[src/rtl/load_store_unit.sv]
// load_store_unit: byte/half/word load-store initiator for a word-addressed, byte-masked data memory.
// Optional MISALIGNED_SPLIT_EN splits word-crossing accesses into two word accesses instead of faulting.
module load_store_unit #(
    parameter int DM_ADDR_WIDTH = 10,
    parameter int XLEN          = 32
) (
    input  logic                     clk,
    input  logic                     reset_n,
    input  logic                     mem_req,
    input  logic                     mem_write,
    input  logic [2:0]               funct3,
    input  logic [XLEN-1:0]          addr,
    input  logic [XLEN-1:0]          store_data,
    output logic                     req_ready,
    output logic                     done,
    output logic                     fault,
    output logic [XLEN-1:0]          load_data,
    output logic                     dm_read_enable,
    output logic                     dm_write_enable,
    output logic [DM_ADDR_WIDTH-1:0] dm_address,
    output logic [XLEN-1:0]          dm_write_data,
    output logic [3:0]               dm_write_mask,
    input  logic [XLEN-1:0]          dm_read_data
);
    typedef enum logic [1:0] {IDLE, ACC1, ACC2, WAIT} state_t;
    state_t state, state_nxt;
    logic [1:0] off, off_q;
    logic [2:0] f3_q;
    logic [3:0] wmask, hi_mask, wm_nxt;
    logic [7:0] m8;
    logic [2*XLEN-1:0] d64, r64;
    logic [XLEN-1:0] hi_data, word_a, r, ext, wd_nxt, ld_nxt;
    logic [DM_ADDR_WIDTH-1:0] adr_nxt;
    logic legal, misal_bad, bad, split, split_q, store_q;
    logic re_nxt, we_nxt, done_nxt, fault_nxt;
    logic unused_bits;
    assign off       = addr[1:0];
    assign wmask     = funct3[1] ? 4'b1111 : funct3[0] ? 4'b0011 : 4'b0001;
    assign m8        = {4'b0, wmask} << off;
    assign d64       = {{XLEN{1'b0}}, store_data} << {off, 3'b0};
    assign split     = |m8[7:4];
    assign legal     = (funct3 inside {3'b000, 3'b001, 3'b010}) || (!mem_write && (funct3 inside {3'b100, 3'b101}));
`ifdef MISALIGNED_SPLIT_EN
    assign misal_bad = 1'b0;
`else
    assign misal_bad = (funct3[1:0] == 2'b01 && addr[0]) || (funct3[1:0] == 2'b10 && off != 2'b00);
`endif
    assign bad       = !legal || misal_bad;
    assign req_ready = state == IDLE;
    // The last word read is on dm_read_data in WAIT; word A was captured in ACC2 when split.
    assign r64 = {split_q ? dm_read_data : {XLEN{1'b0}}, split_q ? word_a : dm_read_data} >> {off_q, 3'b0};
    assign r   = r64[XLEN-1:0];
    assign ext = f3_q == 3'b000 ? {{(XLEN-8){r[7]}}, r[7:0]} :
                 f3_q == 3'b001 ? {{(XLEN-16){r[15]}}, r[15:0]} :
                 f3_q == 3'b100 ? {{(XLEN-8){1'b0}}, r[7:0]} :
                 f3_q == 3'b101 ? {{(XLEN-16){1'b0}}, r[15:0]} : r;
    assign unused_bits = ^{addr[XLEN-1:DM_ADDR_WIDTH+2], r64[2*XLEN-1:XLEN]};

    always_comb begin
        state_nxt = state;
        re_nxt    = 1'b0;
        we_nxt    = 1'b0;
        adr_nxt   = '0;
        wd_nxt    = '0;
        wm_nxt    = '0;
        done_nxt  = 1'b0;
        fault_nxt = 1'b0;
        ld_nxt    = '0;
        case (state)
            IDLE: if (mem_req) begin
                if (bad) begin
                    done_nxt  = 1'b1;
                    fault_nxt = 1'b1;
                end else begin
                    state_nxt = ACC1;
                    re_nxt    = !mem_write;
                    we_nxt    = mem_write;
                    adr_nxt   = addr[DM_ADDR_WIDTH+1:2];
                    wm_nxt    = mem_write ? m8[3:0] : 4'b0;
                    wd_nxt    = mem_write ? d64[XLEN-1:0] : {XLEN{1'b0}};
                end
            end
            ACC1: if (split_q) begin
                state_nxt = ACC2;
                re_nxt    = !store_q;
                we_nxt    = store_q;
                adr_nxt   = dm_address + 1'b1;
                wm_nxt    = hi_mask;
                wd_nxt    = hi_data;
            end else begin
                state_nxt = store_q ? IDLE : WAIT;
                done_nxt  = store_q;
            end
            ACC2: begin
                state_nxt = store_q ? IDLE : WAIT;
                done_nxt  = store_q;
            end
            default: begin
                state_nxt = IDLE;
                done_nxt  = 1'b1;
                ld_nxt    = ext;
            end
        endcase
    end

    always_ff @(posedge clk or negedge reset_n) begin
        if (!reset_n) begin
            state           <= IDLE;
            dm_read_enable  <= 1'b0;
            dm_write_enable <= 1'b0;
            dm_address      <= '0;
            dm_write_data   <= '0;
            dm_write_mask   <= '0;
            done            <= 1'b0;
            fault           <= 1'b0;
            load_data       <= '0;
            store_q         <= 1'b0;
            split_q         <= 1'b0;
            f3_q            <= '0;
            off_q           <= '0;
            hi_mask         <= '0;
            hi_data         <= '0;
            word_a          <= '0;
        end else begin
            state           <= state_nxt;
            dm_read_enable  <= re_nxt;
            dm_write_enable <= we_nxt;
            dm_address      <= adr_nxt;
            dm_write_data   <= wd_nxt;
            dm_write_mask   <= wm_nxt;
            done            <= done_nxt;
            fault           <= fault_nxt;
            load_data       <= ld_nxt;
            if (state == IDLE && mem_req) begin
                store_q <= mem_write;
                split_q <= split;
                f3_q    <= funct3;
                off_q   <= off;
                hi_mask <= mem_write ? m8[7:4] : 4'b0;
                hi_data <= mem_write ? d64[2*XLEN-1:XLEN] : {XLEN{1'b0}};
            end
            if (state == ACC2) word_a <= dm_read_data;
        end
    end
endmodule
[config.mk]
export PLATFORM = asap7
export DESIGN_NAME = load_store_unit
export DESIGN_NICKNAME = d
export VERILOG_FILES = /design/src/rtl/load_store_unit.sv
export SDC_FILE = /design/constraint.sdc
export NUM_CORES = 1
export LEC_CHECK = 0
export CORE_UTILIZATION = 48
export CORNER = BC
export DETAILED_ROUTE_END_ITERATION = 10
export DONT_BUFFER_PORTS = 1
export MAX_ROUTING_LAYER = M5
export PLACE_DENSITY = 0.73
export SLEW_MARGIN = 0
export SYNTH_ARGS = -nofsm -noshare
export SYNTH_HDL_FRONTEND = slang
export SYNTH_SLANG_ARGS = --single-unit
[constraint.sdc]
# times in ps, capacitances in fF
create_clock -name clk -period 450 [get_ports clk]
set_input_delay 22.5 -clock clk [delete_from_list [all_inputs] [get_ports clk]]
set_output_delay 22.5 -clock clk [all_outputs]
set_load 5 [all_outputs]
[asap7_excerpts/config.mk]
# From asap7/config.mk (excerpt)
# The design's config.mk overrides what is set with ?=.
export DONT_USE_CELLS          = *x1p*_ASAP7* *xp*_ASAP7*
export DONT_USE_CELLS          += SDF* ICG*
export PLACE_DENSITY ?= 0.60
export MIN_ROUTING_LAYER       ?= M2
export MIN_CLK_ROUTING_LAYER   ?= M4
export MAX_ROUTING_LAYER       ?= M7
[asap7_excerpts/tech.lef]
# From asap7/lef/asap7_tech_1x_201209.lef (excerpt)
LAYER M2
  TYPE ROUTING ;
  DIRECTION HORIZONTAL ;
  WIDTH 0.018 ;
  PITCH 0.045 0.036 ;
END M2
LAYER M3
  TYPE ROUTING ;
  DIRECTION VERTICAL ;
  PITCH 0.036 ;
  WIDTH 0.018 ;
END M3
LAYER M4
  TYPE ROUTING ;
  DIRECTION HORIZONTAL ;
  PITCH 0.048 ;
  WIDTH 0.024 ;
END M4
LAYER M5
  TYPE ROUTING ;
  DIRECTION VERTICAL ;
  PITCH 0.048 ;
  WIDTH 0.024 ;
END M5
LAYER M6
  TYPE ROUTING ;
  DIRECTION HORIZONTAL ;
  PITCH 0.064 ;
  WIDTH 0.032 ;
END M6
LAYER M7
  TYPE ROUTING ;
  DIRECTION VERTICAL ;
  PITCH 0.064 ;
  WIDTH 0.032 ;
  TYPE ROUTING ;
  DIRECTION VERTICAL ;
END M7
# From asap7/lef/asap7sc7p5t_28_R_1x_220121a.lef (excerpt)
SITE asap7sc7p5t
  CLASS CORE ;
  SIZE 0.054 BY 0.270 ;
END asap7sc7p5t
[asap7_excerpts/setRC.tcl]
# From asap7/setRC.tcl (excerpt)
# kohm/um and fF/um, for estimates until the routed wires are extracted.
set_layer_rc -layer M2 -resistance 4.62311E-02 -capacitance 1.84542E-01
set_layer_rc -layer M3 -resistance 3.63251E-02 -capacitance 1.53955E-01
set_layer_rc -layer M4 -resistance 2.03083E-02 -capacitance 1.89434E-01
set_layer_rc -layer M5 -resistance 1.93005E-02 -capacitance 1.71593E-01
set_layer_rc -layer M6 -resistance 1.18619E-02 -capacitance 1.76146E-01
set_layer_rc -layer M7 -resistance 1.25311E-02 -capacitance 1.47030E-01
set_wire_rc -signal -resistance 3.23151E-02 -capacitance 1.73323E-01
set_wire_rc -clock -resistance 5.13971E-02 -capacitance 1.44549E-01
[asap7_excerpts/cells.lib]
/* Excerpt of the cell library that the flow read, with its values unchanged. Cells: for some kinds
   of gate, the type with the most total area after synthesis of run 1. Some cells of the worst
   setup path after synthesis of run 1 are included. Delay tables are given for some arcs of that
   path. The other tables are samples, cut to their first index points. All files have the units and
   conditions of the first. Everything else is left out. */
/* asap7/lib/NLDM/asap7sc7p5t_AO_RVT_FF_nldm_211120.lib.gz */
library (asap7sc7p5t_AO_RVT_FF_nldm_211120) {
  delay_model : table_lookup;
  capacitive_load_unit (1,ff);
  leakage_power_unit : "1pW";
  time_unit : "1ps";
  voltage_unit : "1V";
  nom_temperature : 0;
  nom_voltage : 0.77;
  operating_conditions (PVT_0P77V_0C) {
    process : 1;
    temperature : 0;
    voltage : 0.77;
  }
  power_lut_template (power_template_7x7_x1) {
    variable_1 : input_transition_time;
    variable_2 : total_output_net_capacitance;
  }
  cell (AO21x1_ASAP7_75t_R) {
    area : 0.08748;
    leakage_power () {
      value : 82.0151;
    }
    pin (Y) {
      direction : output;
      function : "(A1 * A2) + (B)";
      max_capacitance : 46.08;
      internal_power () {
        related_pin : "B";
        when : "(!A1 * !A2)";
        rise_power (power_template_7x7_x1) {
          index_1 ("5, 10");
          index_2 ("0.72, 1.44");
          values ( \
            "0.124563, 0.130423", \
            "0.118582, 0.123404" \
          );
        }
      }
    }
    pin (A1) {
      direction : input;
      capacitance : 0.620008;
    }
    pin (A2) {
      direction : input;
      capacitance : 0.634173;
    }
    pin (B) {
      direction : input;
      capacitance : 0.634463;
    }
  }
}
/* asap7/lib/NLDM/asap7sc7p5t_INVBUF_RVT_FF_nldm_220122.lib.gz */
library (asap7sc7p5t_INVBUF_RVT_FF_nldm_211120) {
  lu_table_template (delay_template_7x7_x1) {
    variable_1 : input_net_transition;
    variable_2 : total_output_net_capacitance;
  }
  cell (INVx1_ASAP7_75t_R) {
    area : 0.04374;
    leakage_power () {
      value : 32.6162;
    }
    pin (Y) {
      direction : output;
      function : "!A";
      max_capacitance : 46.08;
      timing () {
        related_pin : "A";
        timing_sense : negative_unate;
        timing_type : combinational;
        cell_rise (delay_template_7x7_x1) {
          index_1 ("5, 10, 20, 40, 80, 160, 320");
          index_2 ("0.72, 1.44, 2.88, 5.76, 11.52, 23.04, 46.08");
          values ( \
            "5.14806, 7.10554, 10.9386, 18.4988, 33.611, 63.8098, 124.057", \
            "6.61307, 8.77241, 12.5882, 20.1878, 35.2695, 65.3812, 125.717", \
            "8.68634, 11.5546, 16.0743, 23.6779, 38.7117, 68.7532, 129.057", \
            "11.5826, 15.3862, 21.4407, 30.6086, 45.8807, 76.0423, 136.01", \
            "15.5679, 20.7902, 28.861, 41.2033, 59.6935, 89.9615, 149.886", \
            "21.3729, 28.3053, 39.0587, 55.8996, 80.5968, 117.616, 178.899", \
            "30.1036, 39.2435, 53.6985, 75.924, 109.691, 159.007, 233.942" \
          );
        }
      }
    }
    pin (A) {
      direction : input;
      capacitance : 0.683716;
    }
  }
}
/* asap7/lib/NLDM/asap7sc7p5t_SIMPLE_RVT_FF_nldm_211120.lib.gz */
library (asap7sc7p5t_SIMPLE_RVT_FF_nldm_250407) {
  lu_table_template (delay_template_7x7) {
    variable_1 : input_net_transition;
    variable_2 : total_output_net_capacitance;
  }
  cell (AND2x2_ASAP7_75t_R) {
    area : 0.08748;
    cell_leakage_power : 91.3895;
    leakage_power () {
      value : 91.3895;
    }
    pin (Y) {
      direction : output;
      function : "(A * B)";
      max_capacitance : 92.16;
    }
    pin (A) {
      direction : input;
      capacitance : 0.565527;
    }
    pin (B) {
      direction : input;
      capacitance : 0.577011;
    }
  }
  cell (AND3x1_ASAP7_75t_R) {
    area : 0.08748;
    pin (Y) {
      direction : output;
      function : "(A * B * C)";
      max_capacitance : 46.08;
      timing () {
        related_pin : "A";
        timing_sense : positive_unate;
        timing_type : combinational;
        cell_rise (delay_template_7x7) {
          index_1 ("5, 10, 20, 40, 80, 160, 320");
          index_2 ("0.72, 1.44, 2.88, 5.76, 11.52, 23.04, 46.08");
          values ( \
            "16.0344, 18.6404, 23.0903, 31.0843, 46.3355, 76.5464, 136.823", \
            "17.3127, 19.9042, 24.3472, 32.3537, 47.6155, 77.8285, 138.107", \
            "19.8466, 22.4517, 26.9087, 34.9106, 50.1874, 80.3965, 140.697", \
            "23.2598, 25.891, 30.4629, 38.6268, 53.9673, 84.1819, 144.492", \
            "28.0943, 30.7526, 35.2763, 43.4149, 58.9087, 89.3045, 149.595", \
            "34.8629, 37.6854, 42.2992, 50.426, 65.7889, 96.2693, 156.899", \
            "44.3464, 47.5245, 52.4611, 60.7998, 76.2058, 106.644, 167.15" \
          );
        }
      }
    }
    pin (A) {
      direction : input;
      capacitance : 0.653322;
    }
    pin (B) {
      direction : input;
      capacitance : 0.612447;
    }
    pin (C) {
      direction : input;
      capacitance : 0.645417;
    }
  }
  cell (NOR2x1_ASAP7_75t_R) {
    area : 0.08748;
    cell_leakage_power : 45.8729;
    leakage_power () {
      value : 45.8729;
    }
    pin (Y) {
      direction : output;
      function : "(!A * !B)";
      max_capacitance : 46.08;
    }
    pin (A) {
      direction : input;
      capacitance : 1.08944;
    }
    pin (B) {
      direction : input;
      capacitance : 1.10419;
    }
  }
}
/* asap7/lib/NLDM/asap7sc7p5t_SEQ_RVT_FF_nldm_220123.lib */
library (asap7sc7p5t_SEQ_RVT_FF_nldm_220123) {
  power_lut_template (passive_power_template_7x1) {
    variable_1 : input_transition_time;
  }
  cell (DFFASRHQNx1_ASAP7_75t_R) {
    area : 0.37908;
    leakage_power () {
      value : 190.671;
    }
    pin (QN) {
      direction : output;
      function : "IQN";
      max_capacitance : 46.08;
    }
    pin (CLK) {
      direction : input;
      capacitance : 0.503152;
      internal_power () {
        when : "(!D * !RESETN * !SETN * !QN)";
        rise_power (passive_power_template_7x1) {
          index_1 ("5, 10, 20");
          values ( \
            "0.3345, 0.32966, 0.324972" \
          );
        }
      }
    }
    pin (D) {
      direction : input;
      capacitance : 0.623429;
    }
    pin (RESETN) {
      direction : input;
      capacitance : 0.802909;
    }
    pin (SETN) {
      direction : input;
      capacitance : 1.16446;
    }
    ff (IQN,IQNN) {
      clear : "!SETN";
      clocked_on : "CLK";
      next_state : "!D";
      preset : "!RESETN";
    }
  }
}
# Word-level counts from Yosys, hierarchy flattened
# Cells that the tools add are included.
# word_totals
register_bits	159
input_bits	103
out_inout_bits	83
elab_cells	95
# classes
add_sub_neg	1
eq_ne	13
shifts	3
muxes	43
n_reduce_logical	19
# op_table
cell	n
$mux W32	12
$pmux W32 S2	1
$shl A32 B5 Y64	1
$shr A64 B5 Y32	1
$mux W10	3
$mux W4	6
$pmux W10 S2	1
$eq A3 B3 Y1 const B	4
$add A10 B1 Y10 const B	1
$mux W1	10
$mux W2	5
$pmux W4 S2	1
$shl A4 B2 Y8	1
$eq A3 B1 Y1 const B	2
$logic_not A3 Y1	2
$pmux W2 S3	1
$eq A2 B1 Y1 const B	2
$eq A2 B2 Y1 const B	2
$logic_and A1 B1 Y1	4
$ne A2 B2 Y1 const B	2
$pmux W1 S2	2
$reduce_bool A2 Y1	2
$reduce_or A4 Y1	1
$eq A3 B2 Y1 const B	1
7 further kinds	11

# Longest topological paths before layout
# Gate-level depths: netlist of run 1.
# depth
word_depth	9
ltp_mapped	8
ltp_nobuf	5

# Worst setup path after synthesis of run 1
# OpenSTA, ideal clock, no wires.
# synth_timing
path_type	register -> register
startpoint	register split_q
endpoint	register dm_write_mask[2]
setup_time_ps	14.9
arrival_time_ps	189.1
required_ps	435.1
slack_ps	246.0
path_stages_with_launch	8
path_buffers	4
synth_period_minus_slack_ps	204.0
cell_sequence	DFFASRHQNx1 > BUFx6f > BUFx3 > INVx1 > AND3x1 > BUFx2 > BUFx2 > AO221x1
# synth_between
elab_chain_len	2
# synth_lines
item	line_no	source
from (decl)	34	logic legal, misal_bad, bad, split, split_q, store_q;
from (signal assigned)	136	split_q <= split;
$mux W4	83	ACC1: if (split_q) begin
$pmux W4 S2	69	case (state)
named net wm_nxt[2]	29	logic [3:0] wmask, hi_mask, wm_nxt;
to (signal assigned)	130	dm_write_mask <= wm_nxt;
to (decl)	22	output logic [3:0] dm_write_mask,
# The timed path passes the listed nets, and every way through them passes these cells.
# A chain may end at the register's enable or synchronous reset.

# Final worst setup path of run 1
# layout_timing
startpoint	register off_q[0]
endpoint	register load_data[28]
# layout_between
elab_chain_len	6
# layout_lines
item	line_no	source
from (decl)	27	logic [1:0] off, off_q;
from (signal assigned)	120	off_q <= '0;
from (signal assigned)	138	off_q <= off;
$shr A64 B5 Y32 *	51	assign r64 = {split_q ? dm_read_data : {XLEN{1'b0}}, split_q ? word_a : dm_read_data} >> {off_q, 3'b0};
$mux W32	56	f3_q == 3'b101 ? {{(XLEN-16){1'b0}}, r[15:0]} : r;
$mux W32	55	f3_q == 3'b100 ? {{(XLEN-8){1'b0}}, r[7:0]} :
$mux W32	54	f3_q == 3'b001 ? {{(XLEN-16){r[15]}}, r[15:0]} :
$mux W32 *	53	assign ext = f3_q == 3'b000 ? {{(XLEN-8){r[7]}}, r[7:0]} :
$mux W32 *	69	
named net ld_nxt[28]	32	logic [XLEN-1:0] hi_data, word_a, r, ext, wd_nxt, ld_nxt;
to (signal assigned)	133	load_data <= ld_nxt;
to (decl)	17	output logic [XLEN-1:0] load_data,
# The timed path passes the listed nets; every way through them passes the cells marked *.

# Cells and area after synthesis of run 1, for the excerpt's cell types
# synth_cell_usage
cell_type	n	area_um2
DFFASRHQNx1	150	56.862
AO21x1	132	11.547
AND2x2	67	5.861
NOR2x1	66	5.774
INVx1	123	5.380
AND3x1	19	1.662
types not in the excerpt (28)	298	31.391
total	855	118.477

# Worst setup path after synthesis of run 1, arc by arc
# OpenSTA, ideal clock, no wires.
# synth_launch
path_type	register -> register
launch_clock_arrival_ps	0.0
# synth_arcs
cell_type	arc	edge_in_out	input_slew_ps	load_fF	cell_delay_ps
DFFASRHQNx1	CLK->QN	rise->fall	0.0	3.55	47.4
BUFx6f	A->Y	fall->fall	30.0	9.69	22.2
BUFx3	A->Y	fall->fall	12.3	6.88	19.8
INVx1	A->Y	fall->rise	14.6	2.87	14.2
AND3x1	A->Y	rise->rise	20.1	1.15	21.4
BUFx2	A->Y	rise->rise	11.8	5.06	20.3
BUFx2	A->Y	rise->rise	18.0	5.80	23.0
AO221x1	B1->Y	rise->rise	20.2	0.62	20.8
# synth_capture
arrival_time_ps	189.1
required_ps	435.1
slack_ps	246.0

==> results of run 1 <==
==> placed cells by master (no fill, tap or decap), drive strengths merged <==
| master | count |
|---|---|
| AO32 | 39 |
| AO222 | 8 |
| AND5 | 1 |
| OR4 | 5 |
| AND4 | 1 |
| XNOR2 | 2 |
| AOI21 | 2 |
| OAI21 | 1 |
| OA22 | 6 |
| OR5 | 1 |
| AND2 | 67 |
| OA211 | 39 |
| XOR2 | 1 |
| BUF | 336 |
| OR3 | 33 |
| INV | 131 |
| OR2 | 23 |
| AO221 | 3 |
| DFFASRHQN | 150 |
| OA21 | 21 |
| CKINVDC | 5 |
| NAND2 | 15 |
| OAI22 | 1 |
| AO22 | 31 |
| TIEHI | 150 |
| AND3 | 20 |
| NOR2 | 67 |
| AO21 | 132 |
| OA222 | 1 |
==> through the flow <==
step                      hold slack (ps)  cell area (um^2)
after global routing               0.5115             153.1
after CTS                          -19.12             146.4
after detailed placement            13.19             123.9
final                              -5.699             153.1
after global placement              13.46             123.9
after floorplan                     5.597             125.0
==> sequential cells by signal, indices dropped and copies added, names as in the netlist <==
name / count
dm_write_data: 32
load_data: 32
word_a: 32
hi_data: 24
dm_address: 10
dm_write_mask: 4
f3_q: 3
hi_mask: 3
off_q: 2
state: 2
dm_read_enable: 1
dm_write_enable: 1
done: 1
fault: 1
split_q: 1
store_q: 1
==> power breakdown <==
part	leakage, uW	switching, uW	internal (uW)
registers	0.0157	97.8	527
clock network	0.00479	234	267
logic	0.0545	581	573
==> worst max path at each step <==
stage | from | end | slack (ps) | cells after the start
floorplan | split_q | dm_write_mask[2] | 246 | 7
global route | off_q[0] | load_data[13] | 138 | 5
finish | off_q[0] | load_data[28] | 147 | 5
global placement | off_q[0] | load_data[13] | 154 | 5
CTS | off_q[0] | load_data[13] | 152 | 5
detailed placement | off_q[0] | load_data[13] | 154 | 5
==> layer usage <==
| metal | GRT usage (%) | share of wire [%] | vias to the layer above |
|---|---|---|---|
| M4 | 3.445 | 13 | 137 |
| M1 | - | - | 3631 |
| M7 | - | 0 | - |
| M5 | 3.548 | 4.2 | 0 |
| M2 | 25.83 | 35 | 5380 |
| M6 | - | 0 | 0 |
| M3 | 21.17 | 48 | 881 |
==> logic make-up (layout without fill, tap and decap cells) <==
group                  after synthesis  count (layout)  synth area share (%)
AO/OA/AOI/OAI                      284             284                 25.52
XOR/XNOR                             3               3                0.4184
buffers and inverters              184             472                 8.639
flip-flops                         150             150                 47.99
other                                1             150               0.03692
AND/OR/NAND/NOR                    233             233                 17.39
==> area by class of cell <==
cell class / instances / share of cell area, %
Sequential cell: 150 / 37.15
Multi-Input combinational cell: 520 / 33.54
Timing Repair Buffer: 316 / 15.19
Tie cell: 150 / 4.286
Inverter: 124 / 3.553
Clock buffer: 20 / 2.581
Tap cell: 114 / 2.172
Clock inverter: 12 / 1.533
==> tightest hold or removal path, delay by kind of cell <==
kind / cells / cell delay [ps]
buffers and inverters: 3 / 49
==> reports/results.ini, run 1 <==
[finish]
layout-drive-gt1-share_pct = 40.09
syn2layout_area_growth_pct = 29.20
multi_input_area_um2 = 51.34
finalNonFillerCells = 1406
final_nets = 1382
regArea_um2 = 56.86
diodes = 0
finish.utilization_pct = 63.51
n_fill_cell = 1210

[clock_network]
postCtsSetupRepairBufs = 0
worstSkewPairLatency_ps = 64
clockBufferDepth = 2
cts-buffers-inserted = 17
cts_hold_buffers = 221
root_buffer = BUFx4
clk_pin_slew_ps = 14
htreeDepth = 4
cts_tree = done
clock-sinks = 150

[global_routing]
grt_pass1_wl_um = 4449
grt_usage_pct = 14.27
grt_overflow_total = 0
first_global_vias = 8557
grt_max_degree = 122

[route]
drt_wl_total_um = 2986
ant_nets = 0
num_vias = 10030
wl_m2_um = 1047
viasPerCell = 7.133
wl_m3_um = 1439
m4_length_um = 374
dr.pass1.iters = 4
drcViolationCount = 0
drt-initial-drc-count = 370
wl_per_cell_um = 2.124

[timing]
slew_viol_final = 0
rsz0062_at_grt = false
tns_ps = 0
finalCritPeriodShare_pct = 67.43
timing.hold.ws_ps = -5.699
clock.fmax_ghz = 3.296
worst_slew_pin_slew_ps = 278.7
slew_headroom_pct = 12.90
hold_viol_final = 1
period_needed_ps = 303.4
worst_slack_ps = 146.6
skew_ps = 4.159
report.final.setup_viol = 0

[synthesis]
ys_ff_latch = 150
synth_commonest_cells = DFFASRHQNx1 (150), AO21x1 (132), INVx1 (123), AND2x2 (67), NOR2x1 (66)
synth_cells = 855
synthDistinctLibCells = 34
yosysTopAreaCell = DFFASRHQNx1
synth_area_leaders = DFFASRHQNx1 (48%), AO21x1 (9.7%), AND2x2 (4.9%)
netlist_area_um2 = 118.5
synthFlopType = DFFASRHQNx1
yosysTopAreaCellShare_pct = 47.99
async_flop_share_pct = 100.0
avgSynthCellArea_um2 = 0.1386
synth.yosys.seq_area_share_pct = 47.99
yosysWarningCount = 1
synth_most_common_cell = DFFASRHQNx1

[die]
die_area_um2 = 313.6
fp-row-count = 57
io_pins = 186
die_w_um = 17.71
core_um2 = 241.0
die_h_um = 17.71
start_util_pct = 49.16

[power_and_ir_drop]
powerDensity_mw_per_mm2 = 14890
p_leak_uw = 0.07503
ir_drop_mv = 5.858
p_total_uw = 2280

[run]
max_cap_viol_count = 0

[placed_design]
post-dp-hpwl_um = 1801
gp_congestion = 0.6000
post-place-cells = 1062
pre_cts_ws_ps = 154.1
io_buffer_count = 0

[worst_setup_path]
critPathTopFamily = simple AND/OR/NAND/NOR gates
crit_top_cell = OR3x1
rr_worst_depth = 5
worstPathBufferInverterCount = 0
crit_required_ps = 499
crit_fanout = 29
path_class = reg -> reg
startpoint_type = flop
r2r_start = off_q[0]
reg2reg_to = load_data[28]
arrival_ps = 352
cp_slowest_stage_delay_ps = 95
r2r_slack_ps = 147
slowest_stage = DFFASRHQNx1
path_cells = NAND2x1, OR3x1, AND4x1, AND3x1, OR3x1
critPathCaptureType = flop

[run_status]
status = complete, but fails checks
violations = hold timing

[worst_hold_path]
hold_path_class = in -> async

(Power assumes the default switching activity.)
==> inputs of run 2 (changes only) <==
==> constraint.sdc (replaced) <==
# times in ps, capacitances in fF
create_clock -name clk -period 295 [get_ports clk]
set_input_delay 14.75 -clock clk [delete_from_list [all_inputs] [get_ports clk]]
set_output_delay 14.75 -clock clk [all_outputs]
set_load 5 [all_outputs]
==> reports/results.ini, run 2 (same netlist as run 1, synthesis figures left out) <==
[worst_setup_path]
r2r_slack_ps = 17
arrival_ps = 326
crit_fanout = 29
startpoint_type = flop
path_class = reg -> reg
crit_required_ps = 343
critPathCaptureType = flop

[die]
die_h_um = 17.71
start_util_pct = 49.16
io_pins = 186
die_w_um = 17.71
core_um2 = 241.0
fp-row-count = 57
die_area_um2 = 313.6

[timing]
timing.hold.ws_ps = 0.7249
skew_ps = 4.292
slew_viol_final = 0
tns_ps = 0
clock.fmax_ghz = 3.600
worst_slew_pin_slew_ps = 173.6
finalCritPeriodShare_pct = 94.16
report.final.setup_viol = 0
hold_viol_final = 0
period_needed_ps = 277.8
rsz0062_at_grt = false
slew_headroom_pct = 45.76

[clock_network]
cts_tree = done
clk_pin_slew_ps = 15
htreeDepth = 4
postCtsSetupRepairBufs = 0
cts-buffers-inserted = 17
clockBufferDepth = 2
worstSkewPairLatency_ps = 65
clock-sinks = 150
root_buffer = BUFx4

[finish]
final_cell_mix = BUFx2 (366), DFFASRHQNx1 (150), TIEHIx1 (150)
diodes = 0
syn2layout_area_growth_pct = 33.35
largestRegisters = dm_write_data x32, load_data x32, word_a x32
final_nets = 1448
n_fill_cell = 1190
final_common_cell = BUFx2
layout-drive-gt1-share_pct = 43.00

[route]
dr.pass1.iters = 4
drcViolationCount = 0
drt_wl_total_um = 3150
drt-initial-drc-count = 390
num_vias = 10330
top_layer = M5
wl_per_cell_um = 2.140
ant_nets = 0
viasPerCell = 7.020
wl_m3_um = 1539
m4_length_um = 382
wl_m2_um = 1085

[global_routing]
grt_usage_pct = 14.39
first_global_vias = 8546
grt_max_degree = 85
grt_overflow_total = 0
grt_pass1_wl_um = 4487

[power_and_ir_drop]
ir_drop_mv = 7.876
powerDensity_mw_per_mm2 = 22500
p_leak_uw = 0.07863

[placed_design]
post-dp-hpwl_um = 1837
io_buffer_count = 0
gp_congestion = 0.6057

[run_status]
status = completed

[run]
max_cap_viol_count = 0

[worst_hold_path]
hold_path_class = in -> reg

[run 2: report_power, final]
group | switching [uW] | total (uW) | internal, uW
clock | 370 | 747 | 377
combinational | 916 | 1850 | 935
sequential | 153 | 956 | 803
total | 1440 | 3560 | 2120
[run 2: worst paths after layout]
path / from / endpoint / depth (start not counted)
min: dm_read_data[24] / word_a[24] / 5
min in group asynchronous: reset_n / word_a[7] / 5
min reg2reg: hi_mask[1] / dm_write_mask[1] / 2
max in group asynchronous: reset_n / load_data[15] / 6
max reg2reg: split_q / dm_address[8] / 6
max: split_q / dm_address[8] / 6
[run 2: worst max-delay path: stages (launching register included)]
cell and delay, ps:
DFFASRHQNx1 81, INVx1 65, AND3x1 29, BUFx3 31, AO32x1 27, BUFx2 13, BUFx2 12
[run 2: area by class of cell]
| class | instances | area, um^2 | share of cell area, % |
|---|---|---|---|
| clock buffers | 18 | 3.543 | 2.243 |
| clock inverters | 14 | 2.552 | 1.615 |
| inverters | 124 | 5.438 | 3.442 |
| multi-input cells | 520 | 51.34 | 32.49 |
| flip-flops and latches | 150 | 56.86 | 35.99 |
| well taps | 114 | 3.324 | 2.104 |
| tie cells | 150 | 6.561 | 4.153 |
| repair buffers | 382 | 28.37 | 17.96 |
[run 2: routing by layer]
metal / global-route usage (%) / vias to the layer above
M3: 21.04 / 940
M4: 3.248 / 146
M7: - / -
M2: 26.36 / 5485
M1: - / 3762
M6: - / 0
M5: 3.891 / 0
[run 2: repair_timing]
item                                    in CTS  in global routing
endpoints found under the hold margin      292                 80
endpoints found under the setup margin       0                  0
hold buffers                               222                146
[run 2: stage by stage]
step	std cells	power, uW	cell area, um^2	util (%)	setup slack (ps)
finish	1472	3555	158.0	65.55	17.23
global route	1472	3656	158.0	65.55	8.548
CTS	1326	3442	147.3	61.14	26.85
detailed placement	1072	2461	124.9	51.81	40.59
global placement	1072	2449	124.9	51.81	43.46
floorplan	1004	2364	125.0	-	90.95
